===== config.mk =====
export PLATFORM = ihp-sg13g2
export DESIGN_NAME = bus_if
export DESIGN_NICKNAME = d
export VERILOG_FILES = /design/src/rtl/bus_if_pkg.sv /design/src/rtl/bus_if.sv
export SDC_FILE = /design/constraint.sdc
export NUM_CORES = 1
export LEC_CHECK = 0
export ABC_AREA = 1
export BUFFER_PORTS_ARGS = -buffer_cell sg13g2_buf_2
export CORE_MARGIN = 30
export CORE_UTILIZATION = 48
export DETAILED_ROUTE_END_ITERATION = 16
export GPL_ROUTABILITY_DRIVEN = 1
export PLACE_DENSITY = 0.87
export SLEW_MARGIN = 15
export SYNTH_ARGS = -nofsm -noshare
export SYNTH_HDL_FRONTEND = slang
export SYNTH_SLANG_ARGS = --single-unit

===== constraint.sdc =====
create_clock -name clk -period 2.8 [get_ports clk]
set_input_delay 0.42 -clock clk [delete_from_list [all_inputs] [get_ports clk]]
set_output_delay 0.42 -clock clk [all_outputs]
set_load 0.02 [all_outputs]

===== src/rtl/bus_if_pkg.sv =====
// Shared widths, FSM state encoding and access codes for the pipeline bus interface.
package bus_if_pkg;

    localparam int WORD_ADDR_W    = 30;
    localparam int WORD_DATA_W    = 32;
    localparam int BUS_IF_STATE_W = 2;

    typedef logic [WORD_ADDR_W-1:0] word_addr_t;
    typedef logic [WORD_DATA_W-1:0] word_data_t;

    typedef enum logic [BUS_IF_STATE_W-1:0] {
        BUS_IF_IDLE   = 2'd0,
        BUS_IF_REQ    = 2'd1,
        BUS_IF_ACCESS = 2'd2,
        BUS_IF_STALL  = 2'd3
    } bus_if_state_e;

    localparam logic [2:0] SPM_AREA_DEFAULT = 3'b011;

    localparam logic READ  = 1'b1;
    localparam logic WRITE = 1'b0;

endpackage


===== src/rtl/bus_if.sv =====
// Pipeline-stage bus interface: decodes scratch-pad accesses combinationally and
// runs external bus transfers through a request/grant/strobe/ready handshake.
module bus_if
    import bus_if_pkg::*;
#(
    parameter logic [2:0] SPM_AREA = SPM_AREA_DEFAULT
) (
    input  logic                   clk,
    input  logic                   reset,
    input  logic                   stall,
    input  logic                   flush,
    output logic                   busy,
    input  logic [WORD_ADDR_W-1:0] addr,
    input  logic                   as_,
    input  logic                   rw,
    input  logic [WORD_DATA_W-1:0] wr_data,
    output logic [WORD_DATA_W-1:0] rd_data,
    input  logic [WORD_DATA_W-1:0] spm_rd_data,
    output logic [WORD_ADDR_W-1:0] spm_addr,
    output logic                   spm_as_,
    output logic                   spm_rw,
    output logic [WORD_DATA_W-1:0] spm_wr_data,
    input  logic [WORD_DATA_W-1:0] bus_rd_data,
    input  logic                   bus_rdy_,
    input  logic                   bus_grnt_,
    output logic                   bus_req_,
    output logic [WORD_ADDR_W-1:0] bus_addr,
    output logic                   bus_as_,
    output logic                   bus_rw,
    output logic [WORD_DATA_W-1:0] bus_wr_data
);

    bus_if_state_e          r_state;
    bus_if_state_e          w_state_next;
    logic [WORD_DATA_W-1:0] r_rd_buf;
    logic                   w_spm_sel;
    logic                   w_go;

    assign w_spm_sel = (addr[WORD_ADDR_W-1:WORD_ADDR_W-3] == SPM_AREA);
    // A stalled or flushed stage must not launch any new access.
    assign w_go      = !as_ && !flush && !stall;

    assign spm_addr    = addr;
    assign spm_rw      = rw;
    assign spm_wr_data = wr_data;
    assign spm_as_     = !(w_go && w_spm_sel);

    // NOTE: every output of this block gets a default first so no path can infer a latch.
    always_comb begin
        w_state_next = r_state;
        busy         = 1'b0;
        rd_data      = w_spm_sel ? spm_rd_data : '0;
        case (r_state)
            BUS_IF_IDLE: begin
                if (w_go && !w_spm_sel) begin
                    busy         = 1'b1;
                    w_state_next = BUS_IF_REQ;
                end
            end
            BUS_IF_REQ: begin
                busy = 1'b1;
                if (!bus_grnt_)
                    w_state_next = BUS_IF_ACCESS;
                else if (flush)
                    w_state_next = BUS_IF_IDLE;
            end
            BUS_IF_ACCESS: begin
                // Flush is deliberately ignored here: a started bus cycle always finishes.
                if (!bus_rdy_) begin
                    rd_data      = bus_rd_data;
                    w_state_next = stall ? BUS_IF_STALL : BUS_IF_IDLE;
                end else begin
                    busy = 1'b1;
                end
            end
            BUS_IF_STALL: begin
                rd_data = r_rd_buf;
                if (!stall)
                    w_state_next = BUS_IF_IDLE;
            end
            default: w_state_next = BUS_IF_IDLE;
        endcase
    end

    // NOTE: sequential state uses non-blocking assignments so all registers update from pre-edge values.
    always_ff @(posedge clk or posedge reset) begin
        if (reset) begin
            // NOTE: every register here is cleared so a reset mid-transfer leaves no stale bus values.
            r_state     <= BUS_IF_IDLE;
            bus_req_    <= 1'b1;
            bus_as_     <= 1'b1;
            bus_rw      <= READ;
            bus_addr    <= '0;
            bus_wr_data <= '0;
            r_rd_buf    <= '0;
        end else begin
            r_state <= w_state_next;
            case (r_state)
                BUS_IF_IDLE: begin
                    if (w_state_next == BUS_IF_REQ) begin
                        bus_req_    <= 1'b0;
                        bus_addr    <= addr;
                        bus_rw      <= rw;
                        bus_wr_data <= wr_data;
                    end
                end
                BUS_IF_REQ: begin
                    if (!bus_grnt_)
                        bus_as_ <= 1'b0;
                    else if (flush)
                        bus_req_ <= 1'b1;
                end
                BUS_IF_ACCESS: begin
                    bus_as_ <= 1'b1;
                    if (!bus_rdy_) begin
                        bus_req_ <= 1'b1;
                        r_rd_buf <= bus_rd_data;
                    end
                end
                default: ;
            endcase
        end
    end

endmodule


==> impl_metrics.ini, run 1 <==
[status]
outcome = finished with violations
violations = fanout limit

[die]
die_h_um = 200.7
dieArea_um2 = 40270
pin_count = 296
initial_core_util = 0.4845
rows = 37
core_area_um2 = 19600
well_tap_count = 0
die_w_um = 200.7

[detailed_routing]
ant_nets = 0
via_per_inst = 5.288
wl_per_cell_um = 30.79
wl_um = 26300
drt_pass1_iterations = 6
drt-initial-drc-count = 174
drc_errors = 0
route.vias.total = 4516

[synth]
syn_avg_cell_area_um2 = 16.90
yosys_warnings = 1
yosysSeqAreaShare = 0.5107
synth_top_area_cell = dfrbpq_1
ys_top_cells_by_area = dfrbpq_1, nand3_1, nand2_1
synth_top_area_frac = 0.5107
synth.distinct_cells = 24
ys_ff_latch = 99
synth_area_um2 = 9498
syn-num-nets = 696
netlist_instances = 562

[global_route]
grt_first_pass_wirelength_um = 37360
grt_use_metal2 = 0.1967
antenna_found_initial = 0
metal4_usage = 0
grt.busiest_layer = Metal2
grt-ovfl-total = 0
grt_pass1_vias = 4916
grt_max_degree = 17
grtUsagemetal3 = 0.1480
grt.total_usage = 0.08500

[clocking]
path_clk_slew_ps = 30
cts_setup_buffers = 0
cts_tree = built
clock_sinks = 99
cts-root-buf = buf_8
clockBufferDepth = 2
postCtsHoldBufs = 0
ctsResizeCount = 0
numCtsBuffers = 17
worstSkewPairLatency_ps = 290
htree_levels = 4

[timing]
finClkSkew_ps = 4.323
finalSetupViolations = 0
worstMarginPinSlew_ps = 397.3
setup-tns-final_ps = 0
drv_slew = 0
hold_viol_final = 0
fanout_violations = 1
grt_setup_unrepaired = false
min_period_over_period = 0.7532
min_period_ps = 2109
maxSlewHeadroom = 0.8415
fmax_mhz = 474.1

[layout]
drive_above_1_share = 0.4333
syn_to_final_growth_pct = 29.38
fin_nets = 977
fin_util = 0.6269
n_antenna_cell = 0

[worst_hold_path]
min_from = bus_addr[22]
holdPathEnd = bus_addr[22]
worst_hold_path.num_cells = 2
hold_path.class = reg2reg

[setup_path]
endpoint_kind = output port
reg2reg_depth = 8
timing.rr.start = r_state[1]
cp_max_fo = 8
r2r-end = bus_rw
rrSetupSlack_ps = 1220
crit_type = reg2out
crit_arrival_ps = 1690
required_ps = 2380
start_kind = register

[power_and_ir_drop]
p_leak_nw = 550.5
finalPower_mw = 6.029
ir_drop_uv = 6482
p_per_area_nw_per_um2 = 490.6

[run]
cap_violations = 0

[place]
dpl.hpwl_um = 22830
port_buffers = 295
gp_congestion = 0.6250
==> power by group <==
group	internal, mW	switching [mW]
Clock	0.868	0.430
Combinational	0.714	0.931
Sequential	2.82	0.263
Total	4.41	1.62
==> layer usage <==
layer / wire [um] / up-vias
Metal5: 0 / -
Metal4: 194 / 0
Metal3: 12640 / 39
Metal1: - / 2454
Metal2: 13460 / 2023
==> cell usage after synthesis <==
cell type / number
a21o_1: 1
a21oi_1: 3
a22oi_1: 29
buf_1: 69
buf_16: 5
buf_2: 9
buf_4: 7
buf_8: 13
dfrbpq_1: 99
inv_1: 11
inv_2: 1
inv_4: 1
mux2_1: 29
nand2_1: 116
nand2_2: 52
nand2b_1: 1
nand3_1: 101
nand3b_1: 1
nor2_1: 4
nor2_2: 1
nor2b_1: 1
nor2b_2: 1
nor3_1: 3
o21ai_1: 4
==> worst max-delay path: stages, from the launching register on <==
cell      delay (ps)
dfrbpq_1         280
inv_4             60
nor3_1           320
buf_1            250
buf_1            220
a22oi_1           90
nand2_1           60
buf_2            110
==> cell families after synthesis <==
logic type / synth area share
compound gates: 0.04115
mux: 0.05540
flops: 0.5107
buf+inv: 0.1364
simple gates: 0.2564
==> placed cells by master, fill, tap and decap left out, drive strengths merged <==
master	instances
buf	382
nor2b	2
nor2	5
nand3b	1
a21oi	3
nand3	101
dfrbpq	99
nor3	3
nand2	168
nand2b	1
o21ai	4
a21o	1
inv	26
mux2	29
a22oi	29
==> how the worst max path moves through the flow <==
stage,startpoint,end,slack [ps]
2_1_floorplan,reset,bus_addr[0],470
5_1_grt,r_state[1],rd_data[7],530
3_3_place_gp,bus_rdy_,rd_data[5],880
6_report,r_state[1],rd_data[5],690
4_1_cts,r_state[1],rd_data[5],680
3_5_place_dp,bus_rdy_,rd_data[7],830
==> sequential cells by signal, summed over array words and instances, names as in the netlist <==
| signal | flops |
|---|---|
| bus_rw | 1 |
| r_state | 2 |
| bus_wr_data | 32 |
| bus_as_ | 1 |
| r_rd_buf | 32 |
| bus_req_ | 1 |
| bus_addr | 30 |
==> metrics by stage <==
step	setup slack, ps	hold slack, ps	instance area, um^2	instances
6_report	690.9	283.2	12290	854
5_1_grt	525.9	286.8	12290	854
4_1_cts	684.5	278.9	12290	854
3_5_place_dp	834.0	278.9	11470	824
3_3_place_gp	882.3	273.6	11470	824
2_1_floorplan	467.1	261.6	9498	562
==> final cells by class <==
type	instances	area, um^2
clock inverter	13	70.76
fill	1021	7314
timing repair buffer	365	3188
clock buffer	17	749.3
multi-input combinational	347	3353
sequential	99	4850
inverter	13	78.02
Power figures use the tool's default switching activity.
==> run 2: changes to the inputs <==
==> constraint.sdc (replaced) <==
create_clock -name clk -period 2 [get_ports clk]
set_input_delay 0.3 -clock clk [delete_from_list [all_inputs] [get_ports clk]]
set_output_delay 0.3 -clock clk [all_outputs]
set_load 0.02 [all_outputs]
==> impl_metrics.ini, run 2 (synthesis results as in run 1) <==
[place]
gp_congestion = 0.6223
port_buffers = 295
place_ws_ps = 369.9
dpl.hpwl_um = 22840

[detailed_routing]
drt_pass1_iterations = 4
wl_per_cell_um = 30.59
drt-initial-drc-count = 226
route.vias.total = 4631
drc_errors = 0
wl_um = 26370
ant_nets = 0
via_per_inst = 5.372

[clocking]
cts-root-buf = buf_8
cts_tree = built
worstSkewPairLatency_ps = 290
path_clk_slew_ps = 30
numCtsBuffers = 17
ctsResizeCount = 0
postCtsHoldBufs = 0
clockBufferDepth = 2
cts_setup_buffers = 0
htree_levels = 4
clock_sinks = 99

[global_route]
antenna_found_initial = 0
grt_pass1_vias = 4963
grt.total_usage = 0.08490
grt_first_pass_wirelength_um = 37200
grt_max_degree = 17
metal4_usage = 0
grt_use_metal2 = 0.1975
grt.busiest_layer = Metal2
grt-ovfl-total = 0
grtUsagemetal3 = 0.1471

[timing]
grt_setup_unrepaired = false
finClkSkew_ps = 2.742
timing.hold.ws_ps = 189.1
fmax_mhz = 544.4
min_period_ps = 1837
worstMarginPinSlew_ps = 395.5
finalSetupViolations = 0
maxSlewHeadroom = 0.8423
drv_slew = 0
setup_slack_ps = 163.3
fanout_violations = 1
hold_viol_final = 0
setup-tns-final_ps = 0
min_period_over_period = 0.9184

[die]
pin_count = 296
core_area_um2 = 19600
rows = 37
initial_core_util = 0.4845
die_w_um = 200.7
die_h_um = 200.7
well_tap_count = 0
dieArea_um2 = 40270

[power_and_ir_drop]
switching_share = 0.2681
finalPower_mw = 8.451
ir_drop_uv = 8522
p_int_mw = 6.185
p_comb_frac = 0.275
clkPwrFrac = 0.213
p_leak_nw = 538.9
power_switching_mw = 2.266
p_seq_frac = 0.511
p_per_area_nw_per_um2 = 683.1

[status]
outcome = finished with violations
violations = fanout limit

[setup_path]
start_kind = register
cp_max_fo = 8
crit_slowest_cell = nor3_1
critPathMaxStageDelay_ps = 320
required_ps = 1700
cp.buffers_inverters = 4
endpoint_kind = output port
path_cells = inv_4, nor3_1, buf_8, buf_1, a22oi_1, nand2_1, buf_2
crit_type = reg2out
crit_arrival_ps = 1540
path_delay_family = buffers and inverters

[layout]
syn_to_final_growth_pct = 30.26
layout_common_cells = buf_2, nand2_1, nand3_1, dfrbpq_1, buf_1
drive_above_1_share = 0.4362
largestRegisters = bus_wr_data: 32 flops, r_rd_buf: 32 flops, bus_addr: 30 flops
fin_nets = 985
fin_util = 0.6312
n_antenna_cell = 0
nFillCells = 1045
final_common_cell = buf_2

[run]
cap_violations = 0

[worst_hold_path]
hold_path.class = in2reg
[run 2: cell types whose count changed in the layout (fill, tap and decap cells not counted)]
| cell | before | now |
|---|---|---|
| buf_2 | 297 | 301 |
| buf_1 | 68 | 71 |
| buf_8 | 1 | 2 |
| inv_1 | 24 | 23 |
| inv_2 | 1 | 2 |
[run 2: path summary, 6_finish.rpt]
| check | startpoint | slack [ps] | to | cells after the start |
|---|---|---|---|---|
| min in group asynchronous | reset | 260 | r_rd_buf[23] | 2 |
| max in group asynchronous | reset | 1220 | bus_wr_data[8] | 4 |
| worst min register to register | bus_addr[11] | 280 | bus_addr[11] | 2 |
| worst min-delay path | addr[11] | 190 | bus_addr[11] | 3 |
| worst max register to register | r_state[1] | 590 | bus_addr[15] | 7 |
| worst max-delay path | r_state[1] | 160 | rd_data[10] | 7 |
[run 2: worst register-to-register path: stages (launching register included)]
cell and delay, ps:
dfrbpq_1 250, nor2_2 100, nor2b_2 230, buf_1 180
buf_1 170, buf_1 180, nand3_1 130, nand2_1 60
[run 2: per-layer routing]
metal,wire [um],vias to the layer above
Metal1,-,2474
Metal2,13360,2104
Metal3,12610,53
Metal4,393,0
Metal5,0,-
[run 2: area by class of cell]
| cell class | instances | area [um^2] | area share |
|---|---|---|---|
| Sequential cell | 99 | 4850 | 0.3920 |
| Timing Repair Buffer | 373 | 3270 | 0.2643 |
| Clock inverter | 13 | 70.76 | 0.005719 |
| Clock buffer | 17 | 749.3 | 0.06057 |
| Multi-Input combinational cell | 347 | 3353 | 0.2710 |
| Inverter | 13 | 79.83 | 0.006453 |
[run 2: per-stage QoR]
| stage | instance area [um^2] | cells |
|---|---|---|
| 2_1_floorplan | 9500 | 562 |
| 3_3_place_gp | 11550 | 832 |
| 3_5_place_dp | 11550 | 832 |
| 4_1_cts | 12370 | 862 |
| 5_1_grt | 12370 | 862 |
| 6_report | 12370 | 862 |
[run 2: power by group through the flow]
stage / registers (mW) / clock network, mW / logic [mW]
6_report: 4.32 / 1.80 / 2.33
5_1_grt: 4.40 / 1.90 / 2.53
4_1_cts: 4.32 / 1.83 / 2.37
3_5_place_dp: 4.33 / 0 / 2.37
3_3_place_gp: 4.31 / 0 / 2.32
2_1_floorplan: 4.57 / 0 / 1.16
==> run 3: changes to the inputs <==
--- a/config.mk
+++ b/config.mk
@@ -8,10 +8,10 @@
 export ABC_AREA = 1
 export BUFFER_PORTS_ARGS = -buffer_cell sg13g2_buf_2
 export CORE_MARGIN = 30
-export CORE_UTILIZATION = 48
+export CORE_UTILIZATION = 30
 export DETAILED_ROUTE_END_ITERATION = 16
 export GPL_ROUTABILITY_DRIVEN = 1
-export PLACE_DENSITY = 0.87
+export PLACE_DENSITY = 0.6
 export SLEW_MARGIN = 15
 export SYNTH_ARGS = -nofsm -noshare
 export SYNTH_HDL_FRONTEND = slang
==> constraint.sdc (replaced) <==
create_clock -name clk -period 2.3 [get_ports clk]
set_input_delay 0.345 -clock clk [delete_from_list [all_inputs] [get_ports clk]]
set_output_delay 0.345 -clock clk [all_outputs]
set_load 0.02 [all_outputs]
==> impl_metrics.ini, run 3 (synthesis results as in run 1) <==
[setup_path]
rrSetupSlack_ps = 920
cp_max_fo = 8
timing.rr.start = r_state[1]
reg2reg_depth = 8
crit_arrival_ps = 1540
endpoint_kind = output port
required_ps = 1960
start_kind = register
crit_type = reg2out
r2r-end = bus_addr[27]

[timing]
fmax_mhz = 530.7
grt_setup_unrepaired = false
worstMarginPinSlew_ps = 389.2
min_period_over_period = 0.8193
min_period_ps = 1884
setup_slack_ps = 415.5
setup-tns-final_ps = 0
drv_slew = 0
timing.hold.ws_ps = 220.4
fanout_violations = 1
hold_viol_final = 0
maxSlewHeadroom = 0.8448
finClkSkew_ps = 8.105
finalSetupViolations = 0

[power_and_ir_drop]
p_int_mw = 5.373
power_switching_mw = 1.982
p_seq_frac = 0.509
p_leak_nw = 1276
clkPwrFrac = 0.216
switching_share = 0.2695
ir_drop_uv = 5840
p_per_area_nw_per_um2 = 595.4
p_comb_frac = 0.276

[clocking]
cts-root-buf = buf_8
numCtsBuffers = 17
clock_sinks = 99
cts_setup_buffers = 0
path_clk_slew_ps = 30
clockBufferDepth = 2
ctsResizeCount = 0
htree_levels = 4
postCtsHoldBufs = 0
worstSkewPairLatency_ps = 300
cts_tree = built

[detailed_routing]
drt_pass1_iterations = 4
drt-initial-drc-count = 142
route.vias.total = 4514
ant_nets = 0
via_per_inst = 5.243
wl_um = 27830
drc_errors = 0
wl_per_cell_um = 32.32

[run]
cap_violations = 0

[layout]
drive_above_1_share = 0.4367
n_antenna_cell = 0
syn_to_final_growth_pct = 30.09
fin_area_um2 = 12360
layout_common_cells = buf_2, nand2_1, nand3_1, dfrbpq_1, buf_1
fin_nets = 984
largestRegisters = bus_wr_data: 32 flops, r_rd_buf: 32 flops, bus_addr: 30 flops
final_common_cell = buf_2

[global_route]
grt_max_degree = 17
grt.total_usage = 0.06362
grt_first_pass_wirelength_um = 39120
antenna_found_initial = 0
grt-ovfl-total = 0
metal4_usage = 0
grt_use_metal2 = 0.1357
grtUsagemetal3 = 0.1198
grt_pass1_vias = 5007
grt.busiest_layer = Metal2

[status]
violations = fanout limit
outcome = finished with violations

[place]
port_buffers = 295
place_ws_ps = 412.8
gp_congestion = 0.6260
placed_cell_area_um2 = 11540
dpl.hpwl_um = 24110

[die]
initial_core_util = 0.3010
well_tap_count = 0
rows = 47
die_w_um = 237.9
dieArea_um2 = 56610
die_h_um = 237.9
pin_count = 296
core_area_um2 = 31550

[worst_hold_path]
hold_path.class = in2reg
worst_hold_path.num_cells = 3
min_from = addr[16]
holdPathEnd = bus_addr[16]
## run 3: area by class of cell
cell class / count / area [um^2]
fillers: 2028 / 19200
flip-flops and latches: 99 / 4850
multi-input cells: 347 / 3353
repair buffers: 372 / 3255
clock buffers: 17 / 749.3
inverters: 13 / 78.02
clock inverters: 13 / 70.76
## run 3: per-layer routing
metal / up-vias / part of all wire / wire, um
Metal4: 0 / 0.0016 / 45
Metal2: 2026 / 0.48 / 13270
Metal1: 2470 / - / -
Metal3: 18 / 0.52 / 14510
Metal5: - / 0 / 0
## run 3: power by group through the flow
| stage | combinational, mW | clock (mW) | sequential [mW] |
|---|---|---|---|
| after floorplan | 1.01 | 0 | 3.98 |
| after global placement | 2.05 | 0 | 3.76 |
| after detailed placement | 2.07 | 0 | 3.76 |
| after CTS | 2.07 | 1.62 | 3.75 |
| after global routing | 2.22 | 1.70 | 3.81 |
| final | 2.03 | 1.59 | 3.74 |
## run 3: through the flow
stage               cells  utilization  total power [mW]
finish                861       0.3916             7.356
global route          861       0.3916             7.734
CTS                   861       0.3916             7.442
detailed placement    831       0.3656             5.834
floorplan             562            -             4.992
global placement      831       0.3656             5.813
## run 3: worst max-delay path by stage
stage                from  slack (ps)  depth (start not counted)           to
3_5_place_dp     addr[28]         410                          8  rd_data[25]
4_1_cts        r_state[1]         400                          8   rd_data[5]
6_report       r_state[1]         420                          8   rd_data[5]
3_3_place_gp     addr[28]         440                          8  rd_data[26]
2_1_floorplan       reset          40                          1  bus_addr[0]
5_1_grt          addr[28]         290                          8  rd_data[25]
## run 3: worst max-delay path: stages, from the launching register on
cell      delay, ps
dfrbpq_1        280
inv_4            60
nor3_1          120
buf_4           140
buf_1           160
buf_1           210
a22oi_1         110
nand2_1          50
buf_2           100
